==> src/rtl/fb_pkg.sv <==
// Shared types for the framebuffer write port: pixel request record,
// write-cycle FSM states, SRAM geometry and the colour-to-SRAM-word packer.
// Latency: n/a (types only). Backpressure: n/a.
package fb_pkg;

  localparam int FB_W   = 320;
  localparam int FB_H   = 240;
  localparam int ADDR_W = 18;
  localparam int X_W    = 9;
  localparam int Y_W    = 9;
  localparam int RGB_W  = 15;

  typedef struct packed {
    logic [X_W-1:0]   x;
    logic [Y_W-1:0]   y;
    logic [RGB_W-1:0] rgb;
  } pixel_req_t;

  typedef enum logic [1:0] {
    IDLE   = 2'd0,
    SETUP  = 2'd1,
    STROBE = 2'd2,
    HOLD   = 2'd3
  } fbw_state_e;

  // SRAM word layout: colour in the upper 15 bits, LSB unused.
  function automatic logic [15:0] pack_rgb(input logic [RGB_W-1:0] rgb);
    return {rgb, 1'b0};
  endfunction

endpackage

==> src/rtl/fb_req_fifo.sv <==
// Request FIFO for pixel writes; registered count, head visible on rd_data.
// Latency: a pushed entry is visible at the head one clk after the push.
// Backpressure: full blocks pushes (ignored), empty blocks pops (ignored).
// Ports: clk/rst_n, push/wr_data, pop/rd_data, full, empty, count.
module fb_req_fifo #(
  parameter int DEPTH = 16,
  parameter int W     = 33,
  localparam int AW   = $clog2(DEPTH),
  localparam int CW   = AW + 1
) (
  input  logic          clk,
  input  logic          rst_n,
  input  logic          push,
  input  logic [W-1:0]  wr_data,
  input  logic          pop,
  output logic [W-1:0]  rd_data,
  output logic          full,
  output logic          empty,
  output logic [CW-1:0] count
);

  logic [W-1:0]  mem [DEPTH];
  logic [AW-1:0] wr_ptr;
  logic [AW-1:0] rd_ptr;
  logic          do_push;
  logic          do_pop;

  assign full    = (count == CW'(DEPTH));
  assign empty   = (count == '0);
  assign do_push = push && !full;
  assign do_pop  = pop && !empty;
  assign rd_data = mem[rd_ptr];

  // Storage needs no reset: count gates every read.
  always_ff @(posedge clk) begin
    if (do_push) mem[wr_ptr] <= wr_data;
  end

  // DEPTH is a power of two, so the pointers wrap naturally.
  always_ff @(posedge clk or negedge rst_n) begin
    if (!rst_n) begin
      wr_ptr <= '0;
      rd_ptr <= '0;
      count  <= '0;
    end else begin
      if (do_push) wr_ptr <= wr_ptr + 1'b1;
      if (do_pop)  rd_ptr <= rd_ptr + 1'b1;
      case ({do_push, do_pop})
        2'b10:   count <= count + 1'b1;
        2'b01:   count <= count - 1'b1;
        default: count <= count;
      endcase
    end
  end

endmodule

==> src/rtl/fb_writer.sv <==
// SRAM framebuffer write port: queues pixel writes, runs SETUP/STROBE/HOLD
// cycles only while win (blanking) is high. Latency: accept at N -> SETUP N+1,
// WE low N+2, HOLD N+3. Backpressure: in_ready = !full (plus clear in progress).
// Ports: in_* request (valid/ready), win, sram_* bus drive, bus_own, busy.
// Optional macro FB_WRITER_CLEAR_EN adds clr_req/clr_rgb full-screen clear.
module fb_writer
  import fb_pkg::*;
#(
  parameter int DEPTH = 16,
  parameter int XW    = 9,
  parameter int YW    = 9
) (
  input  logic              clk,
  input  logic              rst_n,
  input  logic              in_valid,
  output logic              in_ready,
  input  logic [XW-1:0]     in_x,
  input  logic [YW-1:0]     in_y,
  input  logic [14:0]       in_rgb,
  input  logic              win,
`ifdef FB_WRITER_CLEAR_EN
  input  logic              clr_req,
  input  logic [14:0]       clr_rgb,
`endif
  output logic              bus_own,
  output logic [ADDR_W-1:0] sram_addr,
  output logic [15:0]       sram_dq_out,
  output logic              sram_dq_oe,
  output logic              sram_we_n,
  output logic              busy
);

  localparam int CW = $clog2(DEPTH) + 1;

  fbw_state_e        state_q, state_d;
  pixel_req_t        wr_req, head;
  logic              fifo_full, fifo_empty, fifo_pop, load;
  logic [CW-1:0]     fifo_count;
  logic [ADDR_W-1:0] load_addr;
  logic [15:0]       load_dq;
  logic              clr_active;
  logic              cur_clr;
  logic              have_work;

  always_comb begin
    wr_req     = '0;
    wr_req.x   = in_x;
    wr_req.y   = in_y;
    wr_req.rgb = in_rgb;
  end

  fb_req_fifo #(.DEPTH(DEPTH), .W($bits(pixel_req_t))) u_fifo (
    .clk     (clk),
    .rst_n   (rst_n),
    .push    (in_valid && in_ready),
    .wr_data (wr_req),
    .pop     (fifo_pop),
    .rd_data (head),
    .full    (fifo_full),
    .empty   (fifo_empty),
    .count   (fifo_count)
  );

`ifdef FB_WRITER_CLEAR_EN
  localparam logic [X_W-1:0] X_LAST = X_W'(FB_W - 1);
  localparam logic [Y_W-1:0] Y_LAST = Y_W'(FB_H - 1);

  logic [X_W-1:0]   clr_x;
  logic [Y_W-1:0]   clr_y;
  logic [RGB_W-1:0] clr_rgb_q;

  // Sweep pointer advances when a clear write commits (SETUP->STROBE);
  // a new request restarts the sweep even if a clear write is in flight.
  always_ff @(posedge clk or negedge rst_n) begin
    if (!rst_n) begin
      clr_active <= 1'b0;
      clr_x      <= '0;
      clr_y      <= '0;
      clr_rgb_q  <= '0;
    end else if (clr_req) begin
      clr_active <= 1'b1;
      clr_x      <= '0;
      clr_y      <= '0;
      clr_rgb_q  <= clr_rgb;
    end else if (state_q == SETUP && cur_clr && clr_active) begin
      if (clr_y == Y_LAST) begin
        clr_y <= '0;
        if (clr_x == X_LAST) begin
          clr_x      <= '0;
          clr_active <= 1'b0;
        end else begin
          clr_x <= clr_x + 1'b1;
        end
      end else begin
        clr_y <= clr_y + 1'b1;
      end
    end
  end

  assign in_ready = !fifo_full && !clr_active;
  assign busy     = (fifo_count != '0) || (state_q != IDLE) || clr_active;
`else
  assign clr_active = 1'b0;
  assign in_ready   = !fifo_full;
  assign busy       = (fifo_count != '0) || (state_q != IDLE);
`endif

  assign have_work = !fifo_empty || clr_active;

  // Clear sweep takes priority over queued pixels.
  always_comb begin
    load_addr = {head.x, head.y};
    load_dq   = pack_rgb(head.rgb);
`ifdef FB_WRITER_CLEAR_EN
    if (clr_active) begin
      load_addr = {clr_x, clr_y};
      load_dq   = pack_rgb(clr_rgb_q);
    end
`endif
  end

  always_comb begin
    state_d  = state_q;
    load     = 1'b0;
    fifo_pop = 1'b0;
    case (state_q)
      IDLE: begin
        if (have_work && win) begin
          state_d = SETUP;
          load    = 1'b1;
        end
      end
      SETUP: begin
        state_d  = STROBE;
        fifo_pop = !cur_clr;
      end
      STROBE: state_d = HOLD;
      HOLD: begin
        if (have_work && win) begin
          state_d = SETUP;
          load    = 1'b1;
        end else begin
          state_d = IDLE;
        end
      end
      default: state_d = IDLE;
    endcase
  end

  // Bus outputs are registered from the next state, so address/data only
  // change on entry to SETUP while WE is low only in STROBE.
  always_ff @(posedge clk or negedge rst_n) begin
    if (!rst_n) begin
      state_q     <= IDLE;
      cur_clr     <= 1'b0;
      sram_addr   <= '0;
      sram_dq_out <= '0;
      sram_we_n   <= 1'b1;
      bus_own     <= 1'b0;
    end else begin
      state_q   <= state_d;
      sram_we_n <= (state_d != STROBE);
      bus_own   <= (state_d != IDLE);
      if (load) begin
        sram_addr   <= load_addr;
        sram_dq_out <= load_dq;
        cur_clr     <= clr_active;
      end
    end
  end

  assign sram_dq_oe = bus_own;

endmodule

==> config.mk <==
export PLATFORM = asap7
export DESIGN_NAME = fb_writer
export DESIGN_NICKNAME = d
export VERILOG_FILES = /design/src/rtl/fb_pkg.sv /design/src/rtl/fb_req_fifo.sv /design/src/rtl/fb_writer.sv
export SDC_FILE = /design/constraint.sdc
export NUM_CORES = 1
export LEC_CHECK = 0
export BUFFER_PORTS_ARGS = -buffer_cell BUFx2_ASAP7_75t_R
export CORE_MARGIN = 2.5
export CORE_UTILIZATION = 30
export CORNER = BC
export CTS_BUF_LIST = BUFx4_ASAP7_75t_R BUFx8_ASAP7_75t_R BUFx16f_ASAP7_75t_R
export CTS_CLUSTER_DIAMETER = 5
export DETAILED_ROUTE_END_ITERATION = 10
export GPL_ROUTABILITY_DRIVEN = 0
export HOLD_SLACK_MARGIN = 6.0
export SYNTH_ARGS = -nofsm -noshare
export SYNTH_HDL_FRONTEND = slang
export SYNTH_SLANG_ARGS = --single-unit
==> constraint.sdc <==
# times in ps, capacitances in fF
create_clock -name clk -period 360 [get_ports clk]
set_input_delay 36 -clock clk [delete_from_list [all_inputs] [get_ports clk]]
set_output_delay 36 -clock clk [all_outputs]
set_load 2 [all_outputs]
Word level (Yosys, flattened, before mapping)
Memories as Yosys holds them, arrays and structs flattened. A register that Yosys moved wholly into a read port is not among the register bits.
Index checks and enable logic that the tools add are counted.
- flip-flop bits (word level): 17
- bits of input ports: 37
- word-level logic and storage cells: 42
- RAM bits: 528
- output and inout port bits: 39
- memories: 1
- eq/ne operators: 7
- reductions and logical operators: 15
- add/subtract/negate cells: 4
- mux-type cells: 9
- memories (name ; words ; width ; read ports ; clocked after memory_dff ; wr ports ; RTL line ; text):
    u_fifo.mem ; 16 ; 33 ; 1 ; 1 ; 1 ; fb_req_fifo.sv:22 ; logic [W-1:0] mem [DEPTH];
- operators with widths (cell ; count):
    $pmux W5 S2 ; 1
    $add A4 B1 Y4 const B ; 2
    $pmux W2 S4 ; 1
    $eq A2 B2 Y1 const B ; 3
    $mux W1 ; 6
    $reduce_bool A2 Y1 ; 3
    $add A5 B1 Y5 const B ; 1
    $eq A5 B5 Y1 const B ; 1
    $logic_not A5 Y1 ; 1
    $reduce_bool A5 Y1 ; 1
    $sub A5 B1 Y5 const B ; 1
    $eq A2 B1 Y1 const B ; 2
    $logic_and A1 B1 Y1 ; 4
    $logic_not A1 Y1 ; 3
    $logic_not A2 Y1 ; 1
    $mux W2 ; 1
    $ne A2 B2 Y1 const B ; 1
    $reduce_or A2 Y1 ; 1
    $logic_or A1 B1 Y1 ; 1

Longest topological paths before layout
Gate-level depths: netlist (run 1).
- depth after elaboration: 6
- mapped depth: 11
- mapped depth without buffers: 10

Modules after synthesis
From an unflattened synthesis (run 1), not the netlist that was laid out.
- cell total of the unflattened synthesis: 3076
- area total of the unflattened synthesis: 389.388 sq um
- modules (own cells, without submodules) (module ; instances ; seq. area each (sq um) ; area an instance (sq um) ; cells each):
    fb_req_fifo ; 1 ; 158.893 ; 364.252 ; 2902
    fb_writer ; 1 ; 14.026 ; 25.136 ; 174

Least setup slack after synthesis (run 1)
OpenSTA, ideal clock, no wires.
- kind: flip-flop to flip-flop
- start: register u_fifo.count[2]
- end: register u_fifo.count[3]
- period minus slack after synthesis: 290.2 ps
- arrival time: 275.6 ps
- buffers on the path: 0
- slack: 69.8 ps
- cell stages (with the launch flop): 11
- data required time: 345.3 ps
- library setup time: 14.7 ps
- cells stage by stage: DFFASRHQNx1 AND5x1 OR3x1 AOI21x1 FAx1 INVx1 FAx1 INVx1 AND4x1 OR4x1 XNOR2x2
- longest elaborated chain between the ends: 6
- RTL lines (element ; RTL line ; text):
    start: declaration ; fb_req_fifo.sv:19 ; output logic [CW-1:0] count
    start signal: assignment ; fb_req_fifo.sv:49 ; 2'b10: count <= count + 1'b1;
    start signal: assignment ; fb_req_fifo.sv:50 ; 2'b01: count <= count - 1'b1;
    start signal: assignment ; fb_req_fifo.sv:51 ; default: count <= count;
    $eq A5 B5 Y1 ; fb_req_fifo.sv:28 ; assign full = (count == CW'(DEPTH));
    $logic_not A1 Y1 ; fb_req_fifo.sv:30, fb_writer.sv:104 ;
    $logic_and A1 B1 Y1 ; fb_writer.sv:55 ; .push (in_valid && in_ready),
    $logic_and A1 B1 Y1 ; fb_req_fifo.sv:30 ; assign do_push = push && !full;
    $eq A2 B1 Y1 / $eq A2 B2 Y1 (equally long branches) ; fb_req_fifo.sv:48 ; case ({do_push, do_pop})
    $pmux W5 S2 / $reduce_bool A2 Y1 (equally long branches) ; -- ;
Parallel ways exist; a longest one is shown, timed or not.
A chain may end at the register's enable or synchronous reset.

Worst setup path in the final report (run 1)
Same ends and word-level chain as after synthesis.

==> results.md, run 1 <==
- Status: completed
- Synth top area share: 40.6%
- Total die area: 1650 sq um
- Crit end category: flip-flop
- Hold Fails Final Rpt: 0
- Critical path required time: 423 ps
- P per Cell Area: 37300 nW/um^2
- Non-Filler Instances: 3324
- DRT Wirelength: 8.91 mm
- Total of fill cells in the finished design: 5612
- Register area share after synthesis: 45.5%
- Placed cell count: 3089
- Via count: 24.9k
- Measured slew at the worst slew-check pin: 197 ps
- Setup Crit Path Kind: reg2reg
- Mapped Area: 380 sq um
- Clk_skew: 10.7 ps
- Global Route Usage Sum: 6.33%
- Vias in the first global route: 22.1k
- Leakage: 254 nW
- Dpl hpwl: 5.41 mm
- Slew HR: 38.6%
- Chip Width: 40.6 microns
- Final Cycle Share: 86.6%
- Vert. Die Dim: 40.6 microns
- Worst r2r src: u_fifo.count[2]
- Routed wl M3: 4.18 mm
- Num CTS Buffers: 80
- Min Tclk post-route: 312 ps
- Clk buf depth: 3
- Count of final max-slew check failures: 0
- Fmax: 3210 MHz
- Critical path peak fanout: 6
- Clock root buffer: BUFx8
- Routed M4 length: 733 microns
- Critical Path AT: 374 ps
- R2R cell count: 10
- Largest net degree at the start of global routing: 97
- Share of cells above drive strength 1: 27.9%
- Multi-input gate area: 181 sq um
- H-tree Lvls: 3
- Clock Sinks: 578
- Setup TNS Final: 0 ps
- Core box area: 1260 sq um
- IO Count: 76
- Nets: 2969
- WL M2: 3.82 mm
- CP Buf/Inv Count: 2
- Highest routed layer: M5
- IO buf count: 74
- First-pass GRT wire length: 13.2 mm
- Post-synthesis average cell area: 0.135 sq um
- Maximum vdd ir drop: 0.0103 V
- Detail Route Antenna Nets: 0
- P&R area growth vs syn: 11.9%
- Setup crit start kind: flip-flop
- Leading post-synthesis cells by cell area: DFFHQNx1 41%, AO21x1 18%, NOR2x1 12%
- Wire per inst: 2.68 microns
- Starting Density: 30.2%
- DRT iter0 DRCs: 609
- Synth Instances: 2815
- Final setup viols: 0
- Maxcap violations: 0
- Clock latency on the worst-skew pair: 80 ps
- Initial DRT Pass Iterations: 7
- Worst path slowest cell: DFFASRHQNx1
- Number of placement rows: 131
- Reg2reg end: u_fifo.count[3]
- Post-cts resize count: 0
- Drc violations: 0
- Largest stage delay, worst path: 53 ps
- Sequential standard cell area: 173 sq um
- Clock transition at the registers of the reported paths: 10 ps
- Critical path's top delay family: simple AND/OR/NAND/NOR gates
- Via density: 7.48
- WHS Endpoint: u_fifo.mem[15][20]
- Hold_sp: in_y[5]
- Unrepaired setup endpoints after global routing: no
- Hold crit path type: in2reg
- Gr ovfl total: 0
- Cell variety after synth: 37
- Hold Path Stages: 4
- Diode count: 0
- FF+latch count, synth: 578
- R2R setup slack: 48 ps
- CTS tree: done
- Crit-path cells: AND5x1, OR3x1, AOI21x1, FAx1, INVx1, FAx1, INVx1, AND4x1, OR4x1, XNOR2x2
- Synth warn: 1
- Yosys top cell by area: DFFHQNx1
## sequential cells by signal (all words and copies together) (netlist names)
signal         count
u_fifo.mem       528
sram_addr         18
sram_dq_out       15
u_fifo.count       5
u_fifo.rd_ptr      4
u_fifo.wr_ptr      4
state_q            2
bus_own            1
sram_we_n          1
## routing by layer
layer	vias to the layer above	global-route usage [%]
M4	170	1.53
M1	9699	-
M5	0	1.20
M7	-	0
M6	0	0
M2	13863	15.4
M3	1138	12.5
## stage by stage
step / setup WS (ps) / hold WS [ps] / total power [W] / area, sq um / util, %
after floorplan: 69.8 / 10.2 / 0.0115 / 382 / -
after global placement: 48.5 / 43.9 / 0.0122 / 383 / 30.5
after detailed placement: 51.4 / 44.0 / 0.0122 / 383 / 30.5
after CTS: 50.3 / 7.28 / 0.0159 / 425 / 33.8
after global routing: 37.4 / 10.2 / 0.0164 / 425 / 33.8
final: 48.1 / 12.7 / 0.0159 / 425 / 33.8
## synthesized netlist by cell type
cell	count
DFFASRHQNx1	50
BUFx5	1
XOR2x2	1
AND2x2	269
BUFx6f	27
BUFx3	29
MAJx2	1
AND3x2	3
AND5x2	4
AOI21x1	27
OR5x1	2
AO32x1	1
OAI21x1	11
FAx1	2
XNOR2x2	9
OA22x2	11
AO21x1	761
TIEHIx1	1
OR2x2	36
AND4x1	7
TIELOx1	1
NAND2x1	36
AND2x4	1
AOI211x1	1
INVx1	58
OAI22x1	22
AO221x1	99
NOR2x1	502
OR3x1	3
OR4x1	3
AND5x1	6
AND3x1	1
DFFHQNx1	528
BUFx12f	12
BUFx2	188
OA21x2	71
AO21x2	30
## area by class of cell
class / count / area share [%]
Tap cell: 328 / 2.25
Inverter: 58 / 0.604
Timing Repair Buffer: 241 / 4.90
Tie cell: 51 / 0.525
Clock buffer: 103 / 6.97
Clock inverter: 45 / 1.39
Multi-Input combinational cell: 1920 / 42.7
Sequential cell: 578 / 40.7
## power by group
group          total, W  switching, W  internal, W
sequential      0.00580      0.000955      0.00485
clock           0.00369       0.00131      0.00239
combinational   0.00638       0.00279      0.00359
## worst max path at each step
| stage | endpoint | cells after the start | start | slack, ps |
|---|---|---|---|---|
| 3_5_place_dp | u_fifo.count[3] | 10 | u_fifo.count[2] | 51 |
| 3_3_place_gp | u_fifo.count[3] | 10 | u_fifo.count[2] | 49 |
| 6_report | u_fifo.count[3] | 10 | u_fifo.count[2] | 48 |
| 2_1_floorplan | u_fifo.count[3] | 10 | u_fifo.count[2] | 70 |
| 4_1_cts | u_fifo.count[3] | 10 | u_fifo.count[2] | 50 |
| 5_1_grt | u_fifo.count[3] | 10 | u_fifo.count[2] | 37 |
## layout by cell type, fill, tap and decap left out, types with 3 or more instances in the layout
master	count
INVx5	7
OA22x2	11
BUFx16f	82
OAI22x1	22
AOI21x1	27
AO221x1	99
OAI21x1	11
AND3x2	3
BUFx4	5
BUFx2	161
AND4x1	3
AND4x2	4
TIEHIx1	50
OA21x2	71
BUFx8	16
OR3x1	3
CKINVDCx5p33	6
BUFx6f	36
INVx1	57
AO21x1	761
INVx3	9
AND5x2	7
XNOR2x2	9
INVx6	7
NOR2x1	500
AO21x2	30
OR2x2	36
BUFx3	44
NAND2x1	36
AND2x2	269
DFFASRHQNx1	50
INVx2	12
AND5x1	3
DFFHQNx1	528
## timing repair
action,in CTS,in global routing
setup buffers,0,0
hold buffers,87,0
hold endpoints to repair,561,0
setup endpoints to repair,0,0
## kinds of logic (layout without fill, tap and decap cells)
| family | count (synthesis) | count (layout) | share of synthesized area (%) |
|---|---|---|---|
| AOI/OAI and AO/OA | 1034 | 1034 | 26.6 |
| and+or+nand+nor | 873 | 873 | 20.5 |
| DFF | 578 | 578 | 45.5 |
| buffers and inverters | 315 | 447 | 6.84 |
| xor gates and xnor gates | 10 | 10 | 0.422 |
| adders and majority gates | 3 | 3 | 0.142 |
| other | 2 | 51 | 0.0230 |
## tightest hold or removal path: cells and delay by family
kind                   cells  cell delay, ps
AOI/OAI and AO/OA          1              21
buffers and inverters      3              47
Note: power is estimated with default switching activity, not from simulation.
==> inputs of run 2 (changes only) <==
REMOVE_ABC_BUFFERS = 1   (was not set)
==> results.md, run 2 (synthesis results as in run 1) <==
- Slew HR: 34.8%
- Gr ovfl total: 0
- Largest registers: u_fifo.mem (528), sram_addr (18), sram_dq_out (15)
- Core box area: 1260 sq um
- Initial DRT Pass Iterations: 4
- Nets: 2974
- Pre-CTS setup slack: 54.0 ps
- Final Cycle Share: 86.5%
- Number of placement rows: 131
- First-pass GRT wire length: 13.5 mm
- Hold_sp: in_rgb[1]
- Routed M4 length: 785 microns
- IO Count: 76
- H-tree Lvls: 3
- DRT iter0 DRCs: 576
- Via density: 7.60
- Fin area: 429 sq um
- Fmax: 3210 MHz
- Count of final max-slew check failures: 0
- Final setup viols: 0
- P per Cell Area: 37800 nW/um^2
- Setup Crit Path Kind: reg2reg
- Maxcap violations: 0
- Measured slew at the worst slew-check pin: 209 ps
- Maximum vdd ir drop: 0.00912 V
- Global Route Usage Sum: 6.43%
- Dpl hpwl: 5.33 mm
- Starting Density: 30.2%
- Wire per inst: 2.72 microns
- Critical path peak fanout: 6
- Total die area: 1650 sq um
- P&R area growth vs syn: 13.1%
- Clock Sinks: 578
- Final worst slack: 48.5 ps
- Vias in the first global route: 22.4k
- WL M2: 4.07 mm
- Detail Route Antenna Nets: 0
- Setup bufs post-CTS: 0
- Leakage: 256 nW
- Num CTS Buffers: 86
- Largest net degree at the start of global routing: 98
- Setup crit start kind: flip-flop
- Multi-input gate area: 181 sq um
- Routed wl M3: 4.06 mm
- Drc violations: 0
- Cell Area, Placed: 382 sq um
- Crit end category: flip-flop
- Diode count: 0
- Hold Fails Final Rpt: 0
- Clock transition at the registers of the reported paths: 9 ps
- Hold Path Stages: 4
- Share of cells above drive strength 1: 28.2%
- Biggest register: u_fifo.mem
- Commonest non-fill, non-tap cell in the layout: AO21x1
- Setup TNS Final: 0 ps
- CTS tree: done
- Reg2reg end: u_fifo.count[3]
- Via count: 25.4k
- Total of fill cells in the finished design: 5668
- Crit. Startpoint: u_fifo.count[2]
- Status: completed
- R2R cell count: 10
- WHS Endpoint: u_fifo.mem[1][1]
- IO buf count: 74
- Sequential standard cell area: 173 sq um
- Clock latency on the worst-skew pair: 82 ps
- Min Tclk post-route: 312 ps
- Clk_skew: 10.9 ps
- Worst r2r src: u_fifo.count[2]
- Clk buf depth: 3
- Chip Width: 40.6 microns
- Vert. Die Dim: 40.6 microns
- Critical Path AT: 375 ps
- Critical path required time: 424 ps
- DRT Wirelength: 9.09 mm
- Unrepaired setup endpoints after global routing: no
- Final core utilization: 34.2%
- Max reg flops: 528
- R2R setup slack: 48 ps
- Hold crit path type: in2reg
- Leading cell types in the layout, fill and taps excluded: 761 x AO21x1, 528 x DFFHQNx1, 500 x NOR2x1
- Clock root buffer: BUFx8
run 2: cell count changes in the layout (fill, tap and decap cells not counted), sizes merged:
cell	before	now
BUF	344	349
CKINVDC	8	16
run 2: timing repair:
action | CTS | global route
resized for setup | 0 | 0
endpoints found under the hold margin | 569 | 0
hold buffers | 91 | 0
run 2: layout make-up:
type	count	area share (%)
multi-input combinational	1920	42.2
sequential	578	40.3
clock buffer	109	7.36
timing repair buffer	240	4.74
tap	328	2.23
clock inverter	53	2.05
inverter	58	0.598
tie	51	0.519
run 2: worst max path at each step:
stage	end	slack (ps)	cells past startpoint
finish	u_fifo.count[3]	48	10
global route	u_fifo.count[3]	37	10
CTS	u_fifo.count[3]	51	10
detailed placement	u_fifo.count[3]	54	10
global placement	u_fifo.count[3]	56	10
floorplan	sram_dq_out[11]	-1258	5
run 2: metrics by stage:
stage	total power, W	std cells	hold WS [ps]
after CTS	0.0163	3337	6.02
after global placement	0.0122	3084	43.8
final	0.0162	3337	13.0
after floorplan	0.0111	2607	10.2
after detailed placement	0.0122	3084	44.0
after global routing	0.0167	3337	7.91
run 2: power breakdown:
| group | leakage [nW] | switching (W) | internal (W) |
|---|---|---|---|
| logic | 134 | 0.00284 | 0.00358 |
| registers | 86.2 | 0.000950 | 0.00485 |
| clock network | 36.3 | 0.00144 | 0.00259 |
run 2: worst max-delay path, cell delays in order, from the launching register on:
cell and delay [ps]:
DFFASRHQNx1 53, AND5x1 40, OR3x1 26, AOI21x1 24, FAx1 30, INVx1 17
FAx1 26, INVx1 13, AND4x1 15, OR4x1 28, XNOR2x2 21
run 2: routing by layer:
layer | global-route usage (%) | up-vias | part of all wire [%]
M1 | - | 9717 | -
M2 | 16.7 | 14261 | 45
M3 | 12.0 | 1224 | 45
M4 | 1.47 | 159 | 8.6
M5 | 1.17 | 2 | 1.9
M6 | 0 | 0 | 0.022
M7 | 0 | - | 0
